This run uses the IHP SG13G2 PDK with a modified .lib file. The gates' delay, capacitance and power values were changed, so the results differ from those of the original IHP SG13G2. The other PDK files (.lef, .gds, wire RC) are unchanged.

[src/rtl/bus_arbiter_2to1_pkg.sv]
// Shared encodings for the two-requester round-robin word arbiter.
// The FSM states double as grant owners; SRC_* tag output words by origin.
package bus_arbiter_2to1_pkg;

  typedef enum logic [1:0] {
    ST_IDLE    = 2'd0,
    ST_GRANT_A = 2'd1,
    ST_GRANT_B = 2'd2
  } state_e;

  localparam logic SRC_A = 1'b0;
  localparam logic SRC_B = 1'b1;

  // The requester that gets the next tie once the current one is released.
  function automatic logic other_src(input logic src);
    return ~src;
  endfunction

endpackage

[src/rtl/bus_arbiter_2to1_word_sel_mux.sv]
// Combinational 2:1 select of the two requesters' word and last flag.
// sel_i follows the registered grant, so the path is mux -> output register.
module word_sel_mux #(
  parameter int WIDTH = 32
) (
  input  logic             sel_i,
  input  logic [WIDTH-1:0] a_data_i,
  input  logic             a_last_i,
  input  logic [WIDTH-1:0] b_data_i,
  input  logic             b_last_i,
  output logic [WIDTH-1:0] data_o,
  output logic             last_o
);

  assign data_o = sel_i ? b_data_i : a_data_i;
  assign last_o = sel_i ? b_last_i : a_last_i;

endmodule

[src/rtl/bus_arbiter_2to1.sv]
// Round-robin arbiter for two word producers sharing one consumer port.
// Grants last a whole burst (last flag) or MAX_BURST words, whichever is first.
module bus_arbiter_2to1
  import bus_arbiter_2to1_pkg::*;
#(
  parameter int WIDTH     = 32,
  parameter int MAX_BURST = 16
) (
  input  logic             clk,
  input  logic             reset,
  input  logic             a_valid,
  input  logic [WIDTH-1:0] a_data,
  input  logic             a_last,
  output logic             a_ready,
  input  logic             b_valid,
  input  logic [WIDTH-1:0] b_data,
  input  logic             b_last,
  output logic             b_ready,
  output logic             out_valid,
  output logic [WIDTH-1:0] out_data,
  output logic             out_last,
  output logic             out_src,
  input  logic             out_ready,
  output logic             sel,
  output logic             busy
);

  localparam int              CNT_W   = $clog2(MAX_BURST + 1);
  localparam logic [CNT_W-1:0] CNT_MAX = CNT_W'(MAX_BURST);

  state_e             state_q, state_d;
  logic               prio_q, prio_d;
  logic [CNT_W-1:0]   cnt_q, cnt_d;
  logic               sel_q, sel_d;
  logic               out_valid_q, out_valid_d;
  logic [WIDTH-1:0]   out_data_q, out_data_d;
  logic               out_last_q, out_last_d;
  logic               out_src_q, out_src_d;

  logic [WIDTH-1:0]   mux_data;
  logic               mux_last;
  logic               out_free;
  logic               granted_valid;
  logic               accept;
  logic [CNT_W-1:0]   cnt_inc;
  logic               grant_end;
  logic               other_valid;

  word_sel_mux #(.WIDTH(WIDTH)) u_word_sel_mux (
    .sel_i    (sel_q),
    .a_data_i (a_data),
    .a_last_i (a_last),
    .b_data_i (b_data),
    .b_last_i (b_last),
    .data_o   (mux_data),
    .last_o   (mux_last)
  );

  // The output slot can take a word when empty or being drained this cycle.
  assign out_free      = !out_valid_q || out_ready;
  assign a_ready       = (state_q == ST_GRANT_A) && out_free;
  assign b_ready       = (state_q == ST_GRANT_B) && out_free;
  assign granted_valid = ((state_q == ST_GRANT_A) && a_valid) ||
                         ((state_q == ST_GRANT_B) && b_valid);
  assign accept        = granted_valid && out_free;
  assign cnt_inc       = cnt_q + CNT_W'(1);
  assign grant_end     = accept && (mux_last || (cnt_inc == CNT_MAX));
  assign other_valid   = (sel_q == SRC_A) ? b_valid : a_valid;

  always_comb begin
    // NOTE: every variable gets a default before any branch, so no path
    // leaves one unassigned and no latch is inferred.
    state_d = state_q;
    prio_d  = prio_q;
    cnt_d   = cnt_q;
    unique case (state_q)
      ST_IDLE: begin
        if (a_valid && (!b_valid || (prio_q == SRC_A))) begin
          state_d = ST_GRANT_A;
          cnt_d   = '0;
        end else if (b_valid) begin
          state_d = ST_GRANT_B;
          cnt_d   = '0;
        end
      end
      ST_GRANT_A, ST_GRANT_B: begin
        if (accept) begin
          cnt_d = cnt_inc;
        end
        if (grant_end) begin
          prio_d = other_src(sel_q);
          cnt_d  = '0;
          // Hand over without an IDLE bubble when the other side is waiting.
          if (other_valid) begin
            state_d = (sel_q == SRC_A) ? ST_GRANT_B : ST_GRANT_A;
          end else begin
            state_d = ST_IDLE;
          end
        end
      end
      default: state_d = ST_IDLE;
    endcase
  end

  always_comb begin
    sel_d = sel_q;
    if (state_d == ST_GRANT_B) begin
      sel_d = SRC_B;
    end else if (state_d == ST_GRANT_A) begin
      sel_d = SRC_A;
    end
  end

  always_comb begin
    out_valid_d = out_valid_q;
    out_data_d  = out_data_q;
    out_last_d  = out_last_q;
    out_src_d   = out_src_q;
    if (accept) begin
      out_valid_d = 1'b1;
      out_data_d  = mux_data;
      out_last_d  = mux_last;
      out_src_d   = sel_q;
    end else if (out_ready) begin
      out_valid_d = 1'b0;
    end
  end

  // NOTE: sequential state uses non-blocking assignments so every register
  // samples pre-edge values regardless of process ordering.
  always_ff @(posedge clk or posedge reset) begin
    if (reset) begin
      state_q     <= ST_IDLE;
      prio_q      <= SRC_A;
      cnt_q       <= '0;
      sel_q       <= SRC_A;
      out_valid_q <= 1'b0;
      out_data_q  <= '0;
      out_last_q  <= 1'b0;
      out_src_q   <= SRC_A;
    end else begin
      state_q     <= state_d;
      prio_q      <= prio_d;
      cnt_q       <= cnt_d;
      sel_q       <= sel_d;
      out_valid_q <= out_valid_d;
      out_data_q  <= out_data_d;
      out_last_q  <= out_last_d;
      out_src_q   <= out_src_d;
    end
  end

  assign out_valid = out_valid_q;
  assign out_data  = out_data_q;
  assign out_last  = out_last_q;
  assign out_src   = out_src_q;
  assign sel       = sel_q;
  assign busy      = (state_q != ST_IDLE);

endmodule

[config.mk]
export PLATFORM = ihp-sg13g2
export DESIGN_NAME = bus_arbiter_2to1
export DESIGN_NICKNAME = d
export VERILOG_FILES = /design/src/rtl/bus_arbiter_2to1_pkg.sv /design/src/rtl/bus_arbiter_2to1_word_sel_mux.sv /design/src/rtl/bus_arbiter_2to1.sv
export SDC_FILE = /design/constraint.sdc
export NUM_CORES = 1
export LEC_CHECK = 0
export BUFFER_PORTS_ARGS = -buffer_cell sg13g2_buf_4
export CORE_MARGIN = 20
export CORE_UTILIZATION = 49
export DETAILED_ROUTE_END_ITERATION = 8
export GPL_TIMING_DRIVEN = 1
export LIB_FILES = /design/modified/sg13g2_stdcell_typ_1p20V_25C.lib
export PLACE_DENSITY_LB_ADDON = 0.2
export SETUP_SLACK_MARGIN = 0.1
export SYNTH_ARGS = -nofsm -noshare
export SYNTH_HDL_FRONTEND = slang
export SYNTH_SLANG_ARGS = --single-unit
[constraint.sdc]
create_clock -name clk -period 0.9 [get_ports clk]
set_input_delay 0.225 -clock clk [delete_from_list [all_inputs] [get_ports clk]]
set_output_delay 0.225 -clock clk [all_outputs]
set_load 0.005 [all_outputs]
[ihp-sg13g2_excerpts/config.mk]
# Some lines of ihp-sg13g2/config.mk
# The design's config.mk overrides what is set with ?=.
export DONT_USE_CELLS += \
sg13g2_lgcp_1 \
sg13g2_sighold \
sg13g2_slgcp_1 \
sg13g2_dfrbp_2
export MIN_ROUTING_LAYER    ?= Metal2
export MAX_ROUTING_LAYER    ?= Metal5
[ihp-sg13g2_excerpts/tech.lef]
# Some lines of ihp-sg13g2/lef/sg13g2_tech.lef
LAYER Metal2
  TYPE ROUTING ;
  DIRECTION VERTICAL ;
  PITCH 0.48 ;
  WIDTH 0.20 ;
END Metal2
LAYER Metal3
  TYPE ROUTING ;
  DIRECTION HORIZONTAL ;
  PITCH 0.42 ;
  WIDTH 0.20 ;
END Metal3
LAYER Metal4
  TYPE ROUTING ;
  DIRECTION VERTICAL ;
  PITCH 0.48 ;
  WIDTH 0.20 ;
END Metal4
LAYER Metal5
  TYPE ROUTING ;
  DIRECTION HORIZONTAL ;
  PITCH 0.42 ;
  WIDTH 0.20 ;
END Metal5
# Some lines of ihp-sg13g2/lef/sg13g2_stdcell.lef
SITE CoreSite
  CLASS CORE ;
  SIZE 0.48 BY 3.78 ;
END CoreSite
[ihp-sg13g2_excerpts/setRC.tcl]
# Some lines of ihp-sg13g2/setRC.tcl
# Resistance in kohm and capacitance in pF, per um of wire. Final timing uses extracted values instead.
set_layer_rc -layer Metal2 -resistance 2.53519E-03 -capacitance 1.69121E-04
set_layer_rc -layer Metal3 -resistance 1.54329E-03 -capacitance 1.82832E-04
set_layer_rc -layer Metal4 -resistance 6.31424E-04 -capacitance 1.66454E-04
set_layer_rc -layer Metal5 -resistance 6.84051E-04 -capacitance 8.57431E-05
set_wire_rc -signal -resistance 2.07259E-03 -capacitance 1.73072E-04
set_wire_rc -clock -resistance 2.48603E-03 -capacitance 1.44812E-04
[ihp-sg13g2_excerpts/modified/cells.lib]
/* modified .lib: these are not the original PDK's values */
/* Excerpt of the modified library that the flow read. Cells: for some kinds of gate, the type with
   the most total area after synthesis (run 1). It also covers part of the worst setup path after
   synthesis (run 1). Some of that path's arcs have their delay table, with only the index points
   near the path's slews and loads. Further tables are examples, with their first few index points
   only. Everything else is left out. */
/* /design/modified/sg13g2_stdcell_typ_1p20V_25C.lib (modified) */
library (sg13g2_stdcell_typ_1p20V_25C) {
  delay_model : table_lookup;
  capacitive_load_unit (1,pf);
  leakage_power_unit : "1pW";
  time_unit : "1ns";
  voltage_unit : "1V";
  nom_voltage : 1.2;
  power_lut_template (POWER_7x7ds1) {
    variable_1 : input_transition_time;
    variable_2 : total_output_net_capacitance;
  }
  lu_table_template (TIMING_DELAY_7x7ds1) {
    variable_1 : input_net_transition;
    variable_2 : total_output_net_capacitance;
  }
  power_lut_template (passive_POWER_7x1ds1) {
    variable_1 : input_transition_time;
  }
  cell (sg13g2_a21oi_1) {
    area : 9.072;
    cell_leakage_power : 69.831;
    pin (Y) {
      direction : "output";
      function : "!((A1*A2)+B1)";
      timing () {
        related_pin : "A2";
        timing_sense : negative_unate;
        timing_type : combinational;
        cell_fall (TIMING_DELAY_7x7ds1) {
          index_1 ("0.0186, 0.0966");
          index_2 ("0.001, 0.0234");
          values ( \
            "0.0262358, 0.0829458", \
            "0.0435151, 0.10535" \
          );
        }
      }
      internal_power () {
        related_pin : "B1";
        rise_power (POWER_7x7ds1) {
          index_1 ("0.0186, 0.0966");
          index_2 ("0.001, 0.0234, 0.039");
          values ( \
            "0.00264574, 0.00317362, 0.00312492", \
            "0.00257561, 0.00288001, 0.00293668" \
          );
        }
      }
    }
    pin (A1) {
      direction : "input";
      capacitance : 0.00304406;
      rise_capacitance : 0.00301578;
      fall_capacitance : 0.00307234;
    }
    pin (A2) {
      direction : "input";
      capacitance : 0.00307998;
      rise_capacitance : 0.00312678;
      fall_capacitance : 0.00303319;
    }
    pin (B1) {
      direction : "input";
      capacitance : 0.00290707;
      rise_capacitance : 0.00297829;
      fall_capacitance : 0.00283587;
    }
  }
  cell (sg13g2_a21oi_2) {
    area : 14.5152;
    pin (Y) {
      direction : "output";
      function : "!((A1*A2)+B1)";
      timing () {
        related_pin : "A2";
        timing_sense : negative_unate;
        timing_type : combinational;
        cell_rise (TIMING_DELAY_7x7ds1) {
          index_1 ("0.0186, 0.0966");
          index_2 ("0.001, 0.0468, 0.078");
          values ( \
            "0.0305972, 0.111434, 0.165632", \
            "0.0471292, 0.131314, 0.185588" \
          );
        }
      }
    }
    pin (A1) {
      direction : "input";
      capacitance : 0.00587117;
      rise_capacitance : 0.00581569;
      fall_capacitance : 0.00592664;
    }
    pin (A2) {
      direction : "input";
      capacitance : 0.00614108;
      rise_capacitance : 0.00623307;
      fall_capacitance : 0.00604909;
    }
    pin (B1) {
      direction : "input";
      capacitance : 0.00569651;
      rise_capacitance : 0.00583947;
      fall_capacitance : 0.00555355;
    }
  }
  cell (sg13g2_and2_1) {
    area : 9.072;
    cell_leakage_power : 83.9421;
    pin (X) {
      direction : "output";
      function : "(A*B)";
      timing () {
        related_pin : "A";
        timing_sense : positive_unate;
        timing_type : combinational;
        cell_rise (TIMING_DELAY_7x7ds1) {
          index_1 ("0.0186, 0.0966, 0.174");
          index_2 ("0.001, 0.0234");
          values ( \
            "0.0377896, 0.0769967", \
            "0.0561377, 0.0958996", \
            "0.0681783, 0.108411" \
          );
        }
      }
      internal_power () {
        related_pin : "B";
        rise_power (POWER_7x7ds1) {
          index_1 ("0.0186, 0.0966, 0.174");
          index_2 ("0.001, 0.0234");
          values ( \
            "0.0101712, 0.0106951", \
            "0.00985034, 0.0103193", \
            "0.00979188, 0.0101828" \
          );
        }
      }
    }
    pin (A) {
      direction : "input";
      capacitance : 0.00292394;
      rise_capacitance : 0.00292603;
      fall_capacitance : 0.00292185;
    }
    pin (B) {
      direction : "input";
      capacitance : 0.00291654;
      rise_capacitance : 0.00297792;
      fall_capacitance : 0.00285515;
    }
  }
  cell (sg13g2_buf_8) {
    area : 23.5872;
    cell_leakage_power : 346.345;
    pin (X) {
      direction : "output";
      function : "A";
      timing () {
        related_pin : "A";
        timing_sense : positive_unate;
        timing_type : combinational;
        cell_rise (TIMING_DELAY_7x7ds1) {
          index_1 ("0.0186, 0.0966");
          index_2 ("0.001, 0.1872, 0.312");
          values ( \
            "0.0463724, 0.10683, 0.14324", \
            "0.0777532, 0.139187, 0.175473" \
          );
        }
      }
    }
    pin (A) {
      direction : "input";
      capacitance : 0.00865144;
      rise_capacitance : 0.00879594;
      fall_capacitance : 0.00850695;
    }
  }
  cell (sg13g2_dfrbpq_1) {
    area : 48.9888;
    cell_leakage_power : 204.206;
    pin (Q) {
      direction : "output";
      function : "IQ";
      timing () {
        related_pin : "CLK";
        timing_sense : non_unate;
        timing_type : rising_edge;
        cell_fall (TIMING_DELAY_7x7ds1) {
          index_1 ("0.0186, 0.0966, 0.174");
          index_2 ("0.001, 0.0234, 0.039");
          values ( \
            "0.120342, 0.163112, 0.19011", \
            "0.149677, 0.192545, 0.21965", \
            "0.169398, 0.212243, 0.239319" \
          );
        }
      }
    }
    pin (CLK) {
      direction : "input";
      capacitance : 0.00243732;
      rise_capacitance : 0.00261303;
      fall_capacitance : 0.00223232;
      internal_power () {
        rise_power (passive_POWER_7x1ds1) {
          index_1 ("0.0186, 0.0966");
          values ( \
            "0.0171225, 0.0165238" \
          );
        }
      }
    }
    pin (D) {
      direction : "input";
      capacitance : 0.00124927;
      rise_capacitance : 0.00124039;
      fall_capacitance : 0.00125815;
    }
    pin (RESET_B) {
      direction : "input";
      capacitance : 0.00447626;
      rise_capacitance : 0.004485;
      fall_capacitance : 0.00446897;
    }
    ff (IQ,IQN) {
      clear : "RESET_B'";
      clocked_on : "CLK";
      next_state : "D";
    }
  }
  cell (sg13g2_inv_1) {
    area : 5.4432;
    cell_leakage_power : 22.0511;
    pin (Y) {
      direction : "output";
      function : "!(A)";
      timing () {
        related_pin : "A";
        timing_sense : negative_unate;
        timing_type : combinational;
        cell_rise (TIMING_DELAY_7x7ds1) {
          index_1 ("0.0186, 0.0966, 0.174");
          index_2 ("0.001, 0.0234");
          values ( \
            "0.0111049, 0.0458443", \
            "0.02151, 0.0687847", \
            "0.026708, 0.0869562" \
          );
        }
      }
    }
    pin (A) {
      direction : "input";
      capacitance : 0.00301082;
      rise_capacitance : 0.00306516;
      fall_capacitance : 0.0029565;
    }
  }
  cell (sg13g2_mux2_1) {
    area : 18.144;
    cell_leakage_power : 128.096;
    pin (X) {
      direction : "output";
      function : "(!S*A0)+(S*A1)";
      timing () {
        related_pin : "A0";
        timing_sense : positive_unate;
        timing_type : combinational;
        cell_rise (TIMING_DELAY_7x7ds1) {
          index_1 ("0.0186, 0.0966, 0.174");
          index_2 ("0.001, 0.0234");
          values ( \
            "0.049768, 0.0942547", \
            "0.0721395, 0.116836", \
            "0.0873632, 0.132622" \
          );
        }
      }
    }
    pin (A0) {
      direction : "input";
      capacitance : 0.0035313;
      rise_capacitance : 0.00358522;
      fall_capacitance : 0.00347736;
    }
    pin (A1) {
      direction : "input";
      capacitance : 0.00366345;
      rise_capacitance : 0.00371716;
      fall_capacitance : 0.00360975;
    }
    pin (S) {
      direction : "input";
      capacitance : 0.00641389;
      rise_capacitance : 0.00647267;
      fall_capacitance : 0.00635512;
    }
  }
  cell (sg13g2_nand2_1) {
    area : 7.2576;
    cell_leakage_power : 44.6851;
    pin (Y) {
      direction : "output";
      function : "!(A*B)";
    }
    pin (A) {
      direction : "input";
      capacitance : 0.00256848;
      rise_capacitance : 0.0026056;
      fall_capacitance : 0.00253136;
    }
    pin (B) {
      direction : "input";
      capacitance : 0.00265053;
      rise_capacitance : 0.00275547;
      fall_capacitance : 0.00254558;
    }
  }
  cell (sg13g2_nand3b_1) {
    area : 12.7008;
    pin (Y) {
      direction : "output";
      function : "!(!A_N*B*C)";
      timing () {
        related_pin : "A_N";
        timing_sense : positive_unate;
        timing_type : combinational;
        cell_fall (TIMING_DELAY_7x7ds1) {
          index_1 ("0.0186, 0.0966");
          index_2 ("0.001, 0.0234, 0.039");
          values ( \
            "0.0632029, 0.177667, 0.255124", \
            "0.0893985, 0.203879, 0.281557" \
          );
        }
      }
    }
    pin (A_N) {
      direction : "input";
      capacitance : 0.00197808;
      rise_capacitance : 0.00200474;
      fall_capacitance : 0.00195141;
    }
    pin (B) {
      direction : "input";
      capacitance : 0.00264605;
      rise_capacitance : 0.00274012;
      fall_capacitance : 0.00255197;
    }
    pin (C) {
      direction : "input";
      capacitance : 0.00266096;
      rise_capacitance : 0.00276892;
      fall_capacitance : 0.00255299;
    }
  }
  cell (sg13g2_nor2_1) {
    area : 7.2576;
    cell_leakage_power : 35.6571;
    pin (Y) {
      direction : "output";
      function : "!(A+B)";
      timing () {
        related_pin : "A";
        timing_sense : negative_unate;
        timing_type : combinational;
        cell_rise (TIMING_DELAY_7x7ds1) {
          index_1 ("0.0186, 0.0966");
          index_2 ("0.001, 0.0234");
          values ( \
            "0.0369142, 0.152167", \
            "0.0577373, 0.179555" \
          );
        }
      }
    }
    pin (A) {
      direction : "input";
      capacitance : 0.00334475;
      rise_capacitance : 0.0033134;
      fall_capacitance : 0.0033761;
    }
    pin (B) {
      direction : "input";
      capacitance : 0.00321097;
      rise_capacitance : 0.00329205;
      fall_capacitance : 0.00312987;
    }
  }
  cell (sg13g2_o21ai_1) {
    area : 9.072;
    cell_leakage_power : 70.9184;
    pin (Y) {
      direction : "output";
      function : "!((A1+A2)*B1)";
      timing () {
        related_pin : "A1";
        timing_sense : negative_unate;
        timing_type : combinational;
        cell_rise (TIMING_DELAY_7x7ds1) {
          index_1 ("0.0186, 0.0966, 0.174");
          index_2 ("0.001, 0.0234");
          values ( \
            "0.0447838, 0.14983", \
            "0.0638834, 0.171541", \
            "0.0763023, 0.190123" \
          );
        }
      }
    }
    pin (A1) {
      direction : "input";
      capacitance : 0.00313554;
      rise_capacitance : 0.00322169;
      fall_capacitance : 0.0030494;
    }
    pin (A2) {
      direction : "input";
      capacitance : 0.00310676;
      rise_capacitance : 0.00328061;
      fall_capacitance : 0.0029329;
    }
    pin (B1) {
      direction : "input";
      capacitance : 0.00298496;
      rise_capacitance : 0.00306865;
      fall_capacitance : 0.00290127;
    }
  }
  cell (sg13g2_or2_1) {
    area : 9.072;
    cell_leakage_power : 54.0006;
    pin (X) {
      direction : "output";
      function : "(A+B)";
      timing () {
        related_pin : "A";
        timing_sense : positive_unate;
        timing_type : combinational;
        cell_fall (TIMING_DELAY_7x7ds1) {
          index_1 ("0.0186, 0.0966");
          index_2 ("0.001, 0.0234, 0.039");
          values ( \
            "0.0927283, 0.157376, 0.193404", \
            "0.122088, 0.187558, 0.223618" \
          );
        }
      }
    }
    pin (A) {
      direction : "input";
      capacitance : 0.00303656;
      rise_capacitance : 0.00302494;
      fall_capacitance : 0.00304817;
    }
    pin (B) {
      direction : "input";
      capacitance : 0.00282546;
      rise_capacitance : 0.00288922;
      fall_capacitance : 0.00276168;
    }
  }
  cell (sg13g2_xor2_1) {
    area : 14.5152;
    cell_leakage_power : 112.738;
    pin (X) {
      direction : "output";
      function : "(A^B)";
      timing () {
        related_pin : "A";
        timing_sense : non_unate;
        timing_type : combinational;
        cell_rise (TIMING_DELAY_7x7ds1) {
          index_1 ("0.0186, 0.0966");
          index_2 ("0.001, 0.0234");
          values ( \
            "0.0352357, 0.1144", \
            "0.0524038, 0.13426" \
          );
        }
      }
    }
    pin (A) {
      direction : "input";
      capacitance : 0.00574527;
      rise_capacitance : 0.00581365;
      fall_capacitance : 0.00567688;
    }
    pin (B) {
      direction : "input";
      capacitance : 0.00513561;
      rise_capacitance : 0.00521677;
      fall_capacitance : 0.00505445;
    }
  }
}
The following results are with the modified .lib, not the original.
* Yosys cells after proc, flatten, opt, wreduce, memory -nomap -nowiden
Index checks and enable logic that the tools add are counted.
W data, S select, Z words.
** Cells by class
- $add $sub $neg :: 1
- Multiply operators :: 0
- Div/mod/pow operators :: 0
- Magnitude comparators :: 0
- Eq/ne operators :: 7
- Shift-type cells :: 0
- Mux-type cells :: 18
- Bitwise logic cells :: 2
- Reduce and logical (&&, ||, !) cells :: 21
** Operator list (count)
- $mux W32 :: 1
- $mux W5 :: 4
- $mux W2 :: 5
- $pmux W5 S2 :: 1
- $reduce_bool A2 Y1 :: 4
- $logic_and A1 B1 Y1 :: 7
- $mux W1 :: 6
- $ne A3 B3 Y1 const B :: 2
- $add A5 B1 Y5 const B :: 1
- $eq A5 B5 Y1 const B :: 1
- $eq A2 B1 Y1 const B :: 2
- $eq A2 B2 Y1 const B :: 2
- $logic_or A1 B1 Y1 :: 4
- $pmux W2 S2 :: 1
- $reduce_and A3 Y1 :: 1
- $logic_not A1 Y1 :: 2
- $logic_not A2 Y1 :: 1
- $not A1 Y1 :: 2
- $reduce_and A2 Y1 :: 1
- $reduce_or A2 Y1 :: 1
** Word-level totals
- Bits in registers :: 44
- Latch bits :: 0
- RAM bits :: 0
- ROM bits :: 0
- Bits of input ports :: 71
- Output and inout port bits :: 39
- Logic and storage cells :: 57
- Memories :: 0

* Longest topological paths before layout
Gate-level depths: netlist (run 1).
- Depth in word-level cells :: 10
- Gate-level depth with buffers :: 7
- Depth with buffers taken out :: 5

* Cells and area by module
Synthesis (run 1) repeated with hierarchy kept, for this count alone.
** Second synthesis, totals
- Cells, all modules :: 184
- Area total of the unflattened synthesis :: 4276.5 µm²
** By module, submodules not included
- bus_arbiter_2to1 :: times used 1, cells an instance 147, area an instance 3490.8 µm², sequential area each 2155.5 µm²
- word_sel_mux :: times used 1, cells an instance 37, area an instance 785.6 µm², sequential area each 0.0 µm²

* Worst setup path before layout (run 1)
Ideal clock, no wire load.
- Path kind :: reg2reg
- Start point :: reg state_q[0]
- End point :: reg state_q[0]
- Library setup time :: 93 ps
- Arrival time :: 616 ps
- Required time :: 807 ps
- Slack :: 192 ps
- Cell stages (with the launch flop) :: 8
- Buffers on the path :: 2
- Period minus slack after synthesis :: 708 ps
- Cell sequence :: dfrbpq_1 -> buf_16 -> nand3b_1 -> a21oi_2 -> buf_8 -> and2_1 -> a21oi_1 -> or2_1
** On the way
- Longest elaborated chain between the ends :: 7
- Elaborated cells between the ends (all ways) :: 13
- Those cells by class :: eq/ne: 2; mux: 4; reduce/logical: 7
** RTL lines
- start: declaration :: RTL line bus_arbiter_2to1.sv:31 : state_e state_q, state_d;
- start signal: assignment :: RTL line bus_arbiter_2to1.sv:142 : state_q <= state_d;
- $eq A2 B1 Y1 or $eq A2 B2 Y1 (tied branches) :: RTL line bus_arbiter_2to1.sv:63, bus_arbiter_2to1.sv:76, bus_arbiter_2to1.sv:64
- $logic_and A1 B1 Y1 (on tied branches) :: RTL line bus_arbiter_2to1.sv:63, bus_arbiter_2to1.sv:64
- $logic_or A1 B1 Y1 :: RTL line bus_arbiter_2to1.sv:63 : assign granted_valid = ((state_q == ST_GRANT_A) && a_valid) ||
- $logic_and A1 B1 Y1 :: RTL line bus_arbiter_2to1.sv:65 : assign accept = granted_valid && out_free;
- $logic_and A1 B1 Y1 :: RTL line bus_arbiter_2to1.sv:67 : assign grant_end = accept && (mux_last || (cnt_inc == CNT_MAX));
- $mux W2 :: RTL line bus_arbiter_2to1.sv:90 : if (grant_end) begin
- $pmux W2 S2 (*) :: RTL line bus_arbiter_2to1.sv:76 : unique case (state_q)
- named net state_d[0] :: RTL line bus_arbiter_2to1.sv:31
Mark *: on every way through the listed nets, which the timed path passes. The rest lies on a longest branch.
A chain may end at the register's enable or synchronous reset.

* Worst setup path after layout (run 1)
- Start point :: reg out_valid_q (netlist: out_valid)
- End point :: out b_ready
** On the way
- Longest elaborated chain between the ends :: 3
** RTL lines
- start: declaration :: RTL line bus_arbiter_2to1.sv:35 : logic out_valid_q, out_valid_d;
- start signal: assignment :: RTL line bus_arbiter_2to1.sv:146 : out_valid_q <= out_valid_d;
- $logic_not A1 Y1 :: RTL line bus_arbiter_2to1.sv:60 : assign out_free = !out_valid_q || out_ready;
- $logic_or A1 B1 Y1 :: RTL line bus_arbiter_2to1.sv:60
- $logic_and A1 B1 Y1 :: RTL line bus_arbiter_2to1.sv:62 : assign b_ready = (state_q == ST_GRANT_B) && out_free;
- end: declaration :: RTL line bus_arbiter_2to1.sv:18 : output logic b_ready,
Every way passes these cells.

* The excerpt's cells in the synthesized netlist (run 1)
** Cells by type
- dfrbpq_1 :: count 44, total area 2155.5 µm²
- a21oi_1 :: count 70, total area 635.0 µm²
- and2_1 :: count 34, total area 308.4 µm²
- nor2_1 :: count 37, total area 268.5 µm²
- o21ai_1 :: count 8, total area 72.6 µm²
- buf_8 :: count 3, total area 70.8 µm²
- mux2_1 :: count 3, total area 54.4 µm²
- inv_1 :: count 8, total area 43.5 µm²
- nand2_1 :: count 6, total area 43.5 µm²
- a21oi_2 :: count 2, total area 29.0 µm²
- xor2_1 :: count 2, total area 29.0 µm²
- or2_1 :: count 3, total area 27.2 µm²
- nand3b_1 :: count 2, total area 25.4 µm²
- other types (14) :: count 29, total area 321.1 µm²
- total :: count 251, total area 4084.2 µm²

* Cell delays on the worst setup path before layout (run 1)
Ideal clock, no wire load.
** Start of the path
- Path kind :: reg2reg
- Launch clock arrival :: 0.0000 ns
** Arcs
- dfrbpq_1 :: pins CLK -> Q, edge in and out rise -> fall, slew at the input 0.0000 ns, load capacitance 0.0169 pF, cell delay 0.1438 ns, output arrival 0.1438 ns
- buf_16 :: pins A -> X, edge in and out fall -> fall, slew at the input 0.0469 ns, load capacitance 0.0304 pF, cell delay 0.0679 ns, output arrival 0.2117 ns
- nand3b_1 :: pins A_N -> Y, edge in and out fall -> fall, slew at the input 0.0188 ns, load capacitance 0.0060 pF, cell delay 0.0891 ns, output arrival 0.3007 ns
- a21oi_2 :: pins A2 -> Y, edge in and out fall -> rise, slew at the input 0.0683 ns, load capacitance 0.0088 pF, cell delay 0.0552 ns, output arrival 0.3560 ns
- buf_8 :: pins A -> X, edge in and out rise -> rise, slew at the input 0.0395 ns, load capacitance 0.0310 pF, cell delay 0.0646 ns, output arrival 0.4205 ns
- and2_1 :: pins A -> X, edge in and out rise -> rise, slew at the input 0.0247 ns, load capacitance 0.0095 pF, cell delay 0.0542 ns, output arrival 0.4747 ns
- a21oi_1 :: pins A2 -> Y, edge in and out rise -> fall, slew at the input 0.0297 ns, load capacitance 0.0061 pF, cell delay 0.0418 ns, output arrival 0.5165 ns
- or2_1 :: pins A -> X, edge in and out fall -> fall, slew at the input 0.0337 ns, load capacitance 0.0013 pF, cell delay 0.0992 ns, output arrival 0.6156 ns
** End of the path
- Arrival time :: 0.6156 ns
- Required time :: 0.8073 ns
- Slack :: 0.1917 ns

The following results are with the modified .lib, not the original.
==> results of run 1 <==
-- sequential cells by signal, indices dropped and copies added, names as in the netlist --
name	flops
sel	1
out_src	1
out_data	32
state_q	2
prio_q	1
out_last	1
out_valid	1
cnt_q	5
-- repair_timing --
item                                    4_1_cts  5_1_grt
hold buffers                                  0        0
gates resized for setup                       9        7
endpoints found under the setup margin       12       42
pin swaps                                     1        4
setup buffers                                 3        2
-- per-layer routing --
layer / part of all wire, % / wire [microns] / vias up / track usage (%)
Metal3: 45 / 4230 / 17 / 12.2
Metal2: 54 / 5100 / 910 / 19.6
Metal5: 0 / 0 / - / 0
Metal4: 1.3 / 119 / 0 / 0
Metal1: - / - / 1159 / -
-- power groups by stage --
stage	combinational, W	sequential (W)	clock (W)
floorplan	0.00193	0.00641	0
global placement	0.00357	0.00650	0
detailed placement	0.00367	0.00650	0
CTS	0.00379	0.00649	0.000967
global route	0.00425	0.00656	0.00104
finish	0.00387	0.00649	0.000948
-- logic make-up (layout without fill, tap and decap cells) --
group	count (synthesis)	count (layout)	synth area share, %
multiplexers	3	3	1.33
flip-flops	44	44	52.8
AND/OR/NAND/NOR	94	94	19.6
AO/OA/AOI/OAI	83	83	18.9
XOR/XNOR	3	3	1.07
buffers and inverters	24	166	6.31
-- worst max-delay path by stage --
stage / start / end / slack [ns] / depth (start not counted)
5_1_grt: out_valid / a_ready / 0.04 / 3
3_5_place_dp: b_valid / out_data[22] / 0.02 / 7
3_3_place_gp: b_valid / out_data[22] / 0.06 / 7
2_1_floorplan: reset / cnt_q[0] / 0.18 / 1
6_report: out_valid / b_ready / 0.1 / 3
4_1_cts: out_valid / a_ready / 0.08 / 3
-- tightest hold or removal path: cells and delay by family --
kind,cells,cell delay [ns]
buf+inv,1,0.05
compound gates,2,0.07
-- through the flow --
step / util, % / std cells / setup WS [ns] / area, sq um
4_1_cts: 75.6 / 391 / 0.0821 / 5970
3_3_place_gp: 72.7 / 375 / 0.0552 / 5740
6_report: 76.3 / 393 / 0.0961 / 6020
3_5_place_dp: 72.7 / 375 / 0.0236 / 5740
2_1_floorplan: - / 251 / 0.181 / 4080
5_1_grt: 76.3 / 393 / 0.0419 / 6020
-- area by class of cell --
| type | count | share of cell area, % |
|---|---|---|
| sequential | 44 | 35.9 |
| inverter | 8 | 0.724 |
| clock buffer | 13 | 2.77 |
| multi-input combinational | 183 | 28.0 |
| timing repair buffer | 145 | 32.6 |
-- cell usage in the layout (no fill, tap or decap) --
master	instances
xnor2_1	1
a21o_1	2
or3_1	1
a21oi_2	2
buf_4	121
nor2b_2	1
or2_1	3
nor3_2	2
a22oi_1	1
and4_1	1
nor2_2	2
mux2_1	3
and2_1	34
o21ai_1	8
nand3b_1	2
nor4_1	1
buf_2	13
nand3_1	2
dfrbpq_1	42
buf_1	19
inv_1	8
buf_8	5
a21oi_1	70
dfrbpq_2	2
xor2_1	2
nand2b_1	2
nor2_1	37
nand2_1	6
==> impl_metrics.csv, run 1 <==
group,metric,value,unit
timing,fmax,1240,MHz
clock_tree,cts_tree,"built",
synthesis,ys.warnings.count,1,
synthesis,synth_cell_types,27,
detailed_routing,detail_route.first_pass.iterations,4,
synthesis,syn-num-nets,322,
place,place.gp.congestion,0.585,
detailed_routing,wire_per_inst,24.0,microns
synthesis,synthFlopType,"dfrbpq_1",
status,status,"complete, no violations",
synthesis,synth_seq_cells,44,
power_and_ir_drop,p_total,0.0113,W
detailed_routing,routed-via-count,2086,
run,maxCapViolCount,0,
synthesis,synthesis.area,4080,sq um
synthesis,syn_inst,251,
setup_path,worstReg2RegStart,"out_valid",
clock_tree,cts_buffers,9,
worst_hold_path,whs_endpoint,"out_data[1]",
cells_and_area,insertedDiodeCount,0,
clock_tree,clk_path_buf_depth,2,
setup_path,critPathBufInv,1,
worst_hold_path,hp-start,"a_data[1]",
synthesis,synth_top_area_cell,"dfrbpq_1",
clock_tree,htree_levels,3,
setup_path,r2r_slack,0.1,ns
timing,slew_headroom,94.6,%
setup_path,critPathRequiredTime,0.67,ns
power_and_ir_drop,powerDensity,1880,nW/um^2
cells_and_area,multi_input_area,1690,sq um
setup_path,r2r_cells,7,
setup_path,setup.worst_path.start_class,"flop",
detailed_routing,drtIter0Drc,85,
detailed_routing,drc,0,
power_and_ir_drop,seqPwrFrac,57.4,%
grt,grtUsageTotal,7.72,%
setup_path,worstPathMaxFanout,4,
timing,setup_viol,0,
cells_and_area,drive_gt1_share,37.7,%
setup_path,path_cells,"nor2b_2, nor3_2, buf_4",
floorplan,fp.coreArea,7890,sq um
timing,hold_viol,0,
timing,maxSlewViolCount,0,
setup_path,rr_endpoint,"out_data[25]",
floorplan,io_pins,110,
worst_hold_path,min_path_type,"in -> reg",
grt,grt_first_pass_wirelength,14.8,mm
setup_path,slowest_delay,0.15,ns
timing,fin_crit_sh,89.3,%
power_and_ir_drop,p_clk_share,8.4,%
synthesis,yosysMostFrequentCell,"a21oi_1",
power_and_ir_drop,irDropWorstVdd,23800,uV
clock_tree,clock-root-buffer,"buf_4",
synthesis,yosysTopAreaCellShare,52.8,%
floorplan,fp.dieH,131,microns
timing,worst_pin_slew,0.136,ns
grt,grt-ovfl-total,0,
grt,grt_max_degree,9,
timing,fin_crit,0.804,ns
power_and_ir_drop,switching_share,20.6,%
clock_tree,cts.sinks,44,
floorplan,start_util,51.8,%
detailed_routing,ant_nets,0,
floorplan,well_tap_count,0,
grt,antenna_found_initial,0,
setup_path,cp_top_family,"simple AND/OR/NAND/NOR gates",
clock_tree,clock_latency,0.18,ns
worst_hold_path,whs_path_depth,3,
floorplan,die-area,17200,sq um
setup_path,slowest_stage,"nor2b_2",
floorplan,row_count,23,
synthesis,seq_area_frac_synth,52.8,%
power_and_ir_drop,comb_power_share,34.2,%
detailed_routing,wirelength,9.45,mm
synthesis,avgSynthCellArea,16.3,sq um
place,portBuffers,109,
grt,grt_pass1_vias,2192,
power_and_ir_drop,p_sw,0.00232,W
setup_path,crit_type,"reg -> out",
clock_tree,path_clk_slew,0.03,ns
cells_and_area,syn_to_final_growth,47.4,%
timing,fanout_violations,0,
cells_and_area,fill_cells,357,
power_and_ir_drop,leakage,79.7,nW
detailed_routing,vias_per_cell,5.31,
timing,finalClockSkew,0.00361,ns
cells_and_area,regArea,2160,sq um
cells_and_area,num-nets-final,462,
timing,grt_setup_unrepaired,"yes",
place,dpl.hpwl,7.89,mm
power_and_ir_drop,p_int,0.00898,W
setup_path,cp.arrival,0.58,ns
synthesis,synthTopCellsByArea,"dfrbpq_1, a21oi_1, and2_1",
timing,fin_setup_tns,0,ns
timing,timing.hold.ws,0.190,ns
floorplan,die_w,131,microns
setup_path,cp-end-kind,"output pin",
synthesis,synth_common_cells,"a21oi_1, dfrbpq_1, nor2_1, and2_1",
Note: power is estimated with default switching activity, not from simulation.
==> run 2: changes to the inputs <==
- CORE_UTILIZATION: 49 -> 52
- SKIP_CTS_REPAIR_TIMING: default -> 1
- clock period: 0.9 -> 1 ns (I/O delays scaled with it)
The following results are with the modified .lib, not the original.
==> run 2 against run 1 <==
Against the previous run:
- final cell count shrank 0.76%
- core utilization grew 4.4 points
- via count grew 0.67%
- clock skew shrank 0.00096 ns
- hold slack gained 0.025 ns
==> impl_metrics.csv, run 2 (synthesized netlist as in run 1, its figures left out) <==
group,metric,value,unit
timing,fin_crit,0.862,ns
clock_tree,path_clk_slew,0.03,ns
cells_and_area,num-nets-final,459,
clock_tree,clock_latency,0.17,ns
grt,grt_first_pass_wirelength,14.8,mm
floorplan,well_tap_count,0,
timing,slew_headroom,92.8,%
clock_tree,cts_buffers,9,
cells_and_area,final_common_cell,"buf_4",
detailed_routing,drtIter0Drc,73,
clock_tree,clk_path_buf_depth,2,
power_and_ir_drop,irDropWorstVdd,15900,uV
clock_tree,cts_tree,"built",
cells_and_area,final_cell_mix,"buf_4, a21oi_1, dfrbpq_1",
cells_and_area,drive_gt1_share,35.6,%
cells_and_area,finalInstanceArea,5930,sq um
timing,maxSlewViolCount,0,
grt,grt_pass1_vias,2191,
setup_path,cp.arrival,0.61,ns
floorplan,fp.coreArea,7340,sq um
run,maxCapViolCount,0,
grt,use_metal2,20.5,%
cells_and_area,fill_cells,300,
grt,grt-ovfl-total,0,
grt,antenna_found_initial,0,
timing,fin_setup_tns,0,ns
floorplan,row_count,22,
clock_tree,clock-root-buffer,"buf_4",
place,dpl.hpwl,8.29,mm
detailed_routing,wirelength,9.72,mm
timing,fanout_violations,0,
timing,finalClockSkew,0.00264,ns
timing,hold_viol,0,
grt,grtUsageTotal,8.23,%
detailed_routing,drc,0,
status,status,"complete, no violations",
grt,gr-max-usage-layer,"Metal2",
cells_and_area,syn_to_final_growth,45.2,%
detailed_routing,ant_nets,0,
setup_path,cp-end-kind,"output pin",
place,dpl-instance-area,5740,sq um
floorplan,die_w,129,microns
detailed_routing,wire_per_inst,24.9,microns
worst_hold_path,min_path_type,"reg -> reg",
detailed_routing,vias_per_cell,5.38,
timing,fmax,1160,MHz
power_and_ir_drop,powerDensity,1700,nW/um^2
timing,fin_crit_sh,86.2,%
setup_path,setup.worst_path.start_class,"flop",
setup_path,worstPathMaxFanout,6,
floorplan,io_pins,110,
setup_path,critPathRequiredTime,0.75,ns
detailed_routing,detail_route.first_pass.iterations,4,
grt,grt_util_metal4,0.231,%
clock_tree,cts.sinks,44,
cells_and_area,largest_reg_flops,32,
clock_tree,htree_levels,3,
place,portBuffers,109,
grt,use_metal3,13.1,%
timing,grt_setup_unrepaired,"yes",
timing,setup_viol,0,
floorplan,die-area,16500,sq um
place,place.gp.congestion,0.572,
floorplan,start_util,55.6,%
power_and_ir_drop,leakage,67.9,nW
floorplan,fp.dieH,129,microns
cells_and_area,insertedDiodeCount,0,
grt,grt_max_degree,9,
detailed_routing,routed-via-count,2100,
timing,worst_pin_slew,0.181,ns
setup_path,crit_type,"reg -> out",
run 2: cell count changes in the layout (fill, tap and decap cells not counted), sizes merged:
cell,before,now
buf,158,155
run 2: cell type report:
type | instances | area (sq um) | area share, %
multi-input combinational | 183 | 1670 | 28.2
timing repair buffer | 142 | 1890 | 31.9
clock buffer | 13 | 167 | 2.82
sequential | 44 | 2160 | 36.4
inverter | 8 | 43.5 | 0.734
run 2: path summary, 6_finish.rpt:
path / start / end / slack, ns / depth (start not counted)
worst max-delay path: state_q[0] / a_ready / 0.14 / 4
worst min-delay path: cnt_q[4] / cnt_q[4] / 0.21 / 2
worst max register to register: sel / cnt_q[0] / 0.22 / 5
worst min register to register: cnt_q[4] / cnt_q[4] / 0.21 / 2
max in group asynchronous: reset / out_valid / 0.45 / 4
min in group asynchronous: reset / out_data[24] / 0.28 / 2
run 2: routing by layer:
metal / wire (microns) / part of all wire, %
Metal2: 5220 / 54
Metal3: 4350 / 45
Metal4: 147 / 1.5
Metal5: 0 / 0
run 2: power breakdown:
| group | internal (W) | total (W) | switching, W |
|---|---|---|---|
| combinational | 0.00197 | 0.00337 | 0.00140 |
| clock | 0.000504 | 0.000838 | 0.000334 |
| sequential | 0.00548 | 0.00585 | 0.000373 |
| total | 0.00795 | 0.0101 | 0.00211 |
run 2: stage by stage:
stage / util, % / hold WS (ns) / setup WS (ns) / instances / power [W]
floorplan: - / 0.194 / 0.256 / 251 / 0.00751
global placement: 78.2 / 0.203 / 0.120 / 377 / 0.00908
detailed placement: 78.2 / 0.205 / 0.0895 / 377 / 0.00922
CTS: 80.5 / 0.209 / 0.0706 / 390 / 0.0101
global route: 80.7 / 0.204 / 0.0931 / 390 / 0.0105
finish: 80.7 / 0.214 / 0.138 / 390 / 0.0101
run 2: worst max-delay path: stages, from the launching register on:
cell and delay (ns):
dfrbpq_2 0.17, buf_8 0.07, inv_1 0.02, nor3_1 0.09, buf_4 0.09
==> run 3: changes to the inputs <==
- REMOVE_ABC_BUFFERS: default -> 1
The following results are with the modified .lib, not the original.
==> run 3 against run 2 <==
Against the previous run:
- via count decreased by 1.4%
- design area fell by 0.31%
- final cell count fell by 0.26%
- core utilization shrank 0.25 points
- clock skew hardly changed
- sequential share of layout area is 0.11 points higher
- die area did not move
- clock power increased by 1%
- setup slack better by 0.010 ns
- flip-flop and latch count did not move
- sequential power about the same
- hold slack worse by 0.0047 ns
- critical path type unchanged
- highest routed layer unchanged
==> impl_metrics.csv, run 3 (synthesized netlist as in run 1, its figures left out) <==
group,metric,value,unit
floorplan,start_util,55.6,%
grt,grt_max_degree,9,
detailed_routing,ant_nets,0,
timing,fanout_violations,0,
cells_and_area,final_cell_mix,"buf_4, a21oi_1, dfrbpq_1",
floorplan,row_count,22,
setup_path,slowest_stage,"dfrbpq_2",
cells_and_area,final_common_cell,"buf_4",
run,maxCapViolCount,0,
power_and_ir_drop,leakage,69.0,nW
power_and_ir_drop,powerDensity,1700,nW/um^2
grt,grt_pass1_vias,2164,
power_and_ir_drop,irDropWorstVdd,10600,uV
cells_and_area,fill_cells,288,
cells_and_area,syn_to_final_growth,44.7,%
floorplan,fp.coreArea,7340,sq um
place,dpl.cell_count,376,
clock_tree,path_clk_slew,0.04,ns
setup_path,slowest_delay,0.16,ns
power_and_ir_drop,switching_share,20.9,%
cells_and_area,regArea,2160,sq um
place,portBuffers,109,
setup_path,worstReg2RegStart,"state_q[1]",
clock_tree,clk_path_buf_depth,2,
clock_tree,cts_tree,"built",
detailed_routing,wirelength,9.62,mm
detailed_routing,detail_route.first_pass.iterations,4,
cells_and_area,insertedDiodeCount,0,
grt,grt-ovfl-total,0,
timing,hold_viol,0,
grt,grt_first_pass_wirelength,14.3,mm
timing,slew_headroom,93.0,%
setup_path,setup.worst_path.start,"state_q[0]",
worst_hold_path,hp-start,"a_data[23]",
cells_and_area,largest_reg_flops,32,
timing,finalClockSkew,0.00310,ns
place,place.gp.congestion,0.559,
cells_and_area,drive_gt1_share,35.5,%
grt,antenna_found_initial,0,
clock_tree,htree_levels,3,
detailed_routing,routed-via-count,2070,
timing,timing.hold.ws,0.209,ns
floorplan,io_pins,110,
status,status,"complete, no violations",
floorplan,well_tap_count,0,
clock_tree,cts_buffers,9,
floorplan,fp.dieH,129,microns
setup_path,crit_type,"reg -> out",
worst_hold_path,min_path_type,"in -> reg",
floorplan,die-area,16500,sq um
detailed_routing,vias_per_cell,5.32,
floorplan,die_w,129,microns
setup_path,worstPathMaxFanout,6,
power_and_ir_drop,seqPwrFrac,58.2,%
setup_path,critPathRequiredTime,0.75,ns
timing,fin_crit,0.851,ns
timing,maxSlewViolCount,0,
timing,fmax,1170,MHz
power_and_ir_drop,p_sw,0.00210,W
setup_path,cp.arrival,0.60,ns
cells_and_area,postLayoutCoreUtil,80.5,%
timing,worst_pin_slew,0.176,ns
setup_path,critPathBufInv,2,
power_and_ir_drop,p_int,0.00794,W
timing,grt_setup_unrepaired,"no",
cells_and_area,multi_input_area,1680,sq um
clock_tree,clock-root-buffer,"buf_4",
timing,fin_crit_sh,85.1,%
power_and_ir_drop,comb_power_share,33.3,%
cells_and_area,stdcell_count,389,
detailed_routing,drtIter0Drc,74,
power_and_ir_drop,p_clk_share,8.5,%
grt,grtUsageTotal,7.99,%
clock_tree,cts.sinks,44,
setup_path,cp_top_family,"flip-flops",
place,dpl.hpwl,8.26,mm
timing,fin_setup_tns,0,ns
cells_and_area,num-nets-final,458,
setup_path,setup.worst_path.start_class,"flop",
setup_path,path_cells,"buf_8, nor3_1, buf_4",
detailed_routing,drc,0,
setup_path,cp-end-kind,"output pin",
timing,setup_viol,0,
detailed_routing,wire_per_inst,24.7,microns
clock_tree,clock_latency,0.18,ns
==> run 3: changes by cell type in the layout (fill, tap and decap cells not counted), sizes merged <==
cell  change
buf       -1
==> run 3: final timing paths <==
path,endpoint,slack [ns],cells after the start
setup / recovery,b_ready,0.15,3
hold / removal,out_data[23],0.21,3
setup reg to reg,out_data[16],0.20,6
hold reg to reg,cnt_q[4],0.22,2
max in group asynchronous,out_data[19],0.51,3
min in group asynchronous,state_q[0],0.37,3
==> run 3: area by class of cell <==
type / instances / share of cell area [%]
Inverter: 8 / 0.737
Multi-Input combinational cell: 183 / 28.4
Clock buffer: 13 / 2.82
Timing Repair Buffer: 141 / 31.5
Sequential cell: 44 / 36.5
==> run 3: stage by stage <==
stage          total power [W]  cell area, sq um  setup slack, ns
2_1_floorplan          0.00715              3870           -0.151
3_3_place_gp           0.00906              5710            0.103
3_5_place_dp           0.00918              5710           0.0586
4_1_cts                 0.0100              5880           0.0487
5_1_grt                 0.0105              5910           0.0968
6_report                0.0100              5910            0.149
==> run 3: power groups by stage <==
stage | sequential, W | clock, W | combinational [W]
2_1_floorplan | 0.00585 | 0 | 0.00130
3_3_place_gp | 0.00585 | 0 | 0.00321
3_5_place_dp | 0.00586 | 0 | 0.00332
4_1_cts | 0.00583 | 0.000862 | 0.00333
5_1_grt | 0.00592 | 0.000920 | 0.00365
6_report | 0.00584 | 0.000849 | 0.00334
==> run 3: metal layers <==
metal / wire (microns) / up-vias / track usage, %
Metal5: 0 / - / 0
Metal4: 112 / 0 / 0
Metal2: 5320 / 896 / 20.3
Metal1: - / 1150 / -
Metal3: 4180 / 24 / 12.6
==> run 3: worst min-delay path: stages <==
cell and delay [ns]:
buf_4 0.05, a21oi_1 0.04, a21oi_1 0.03
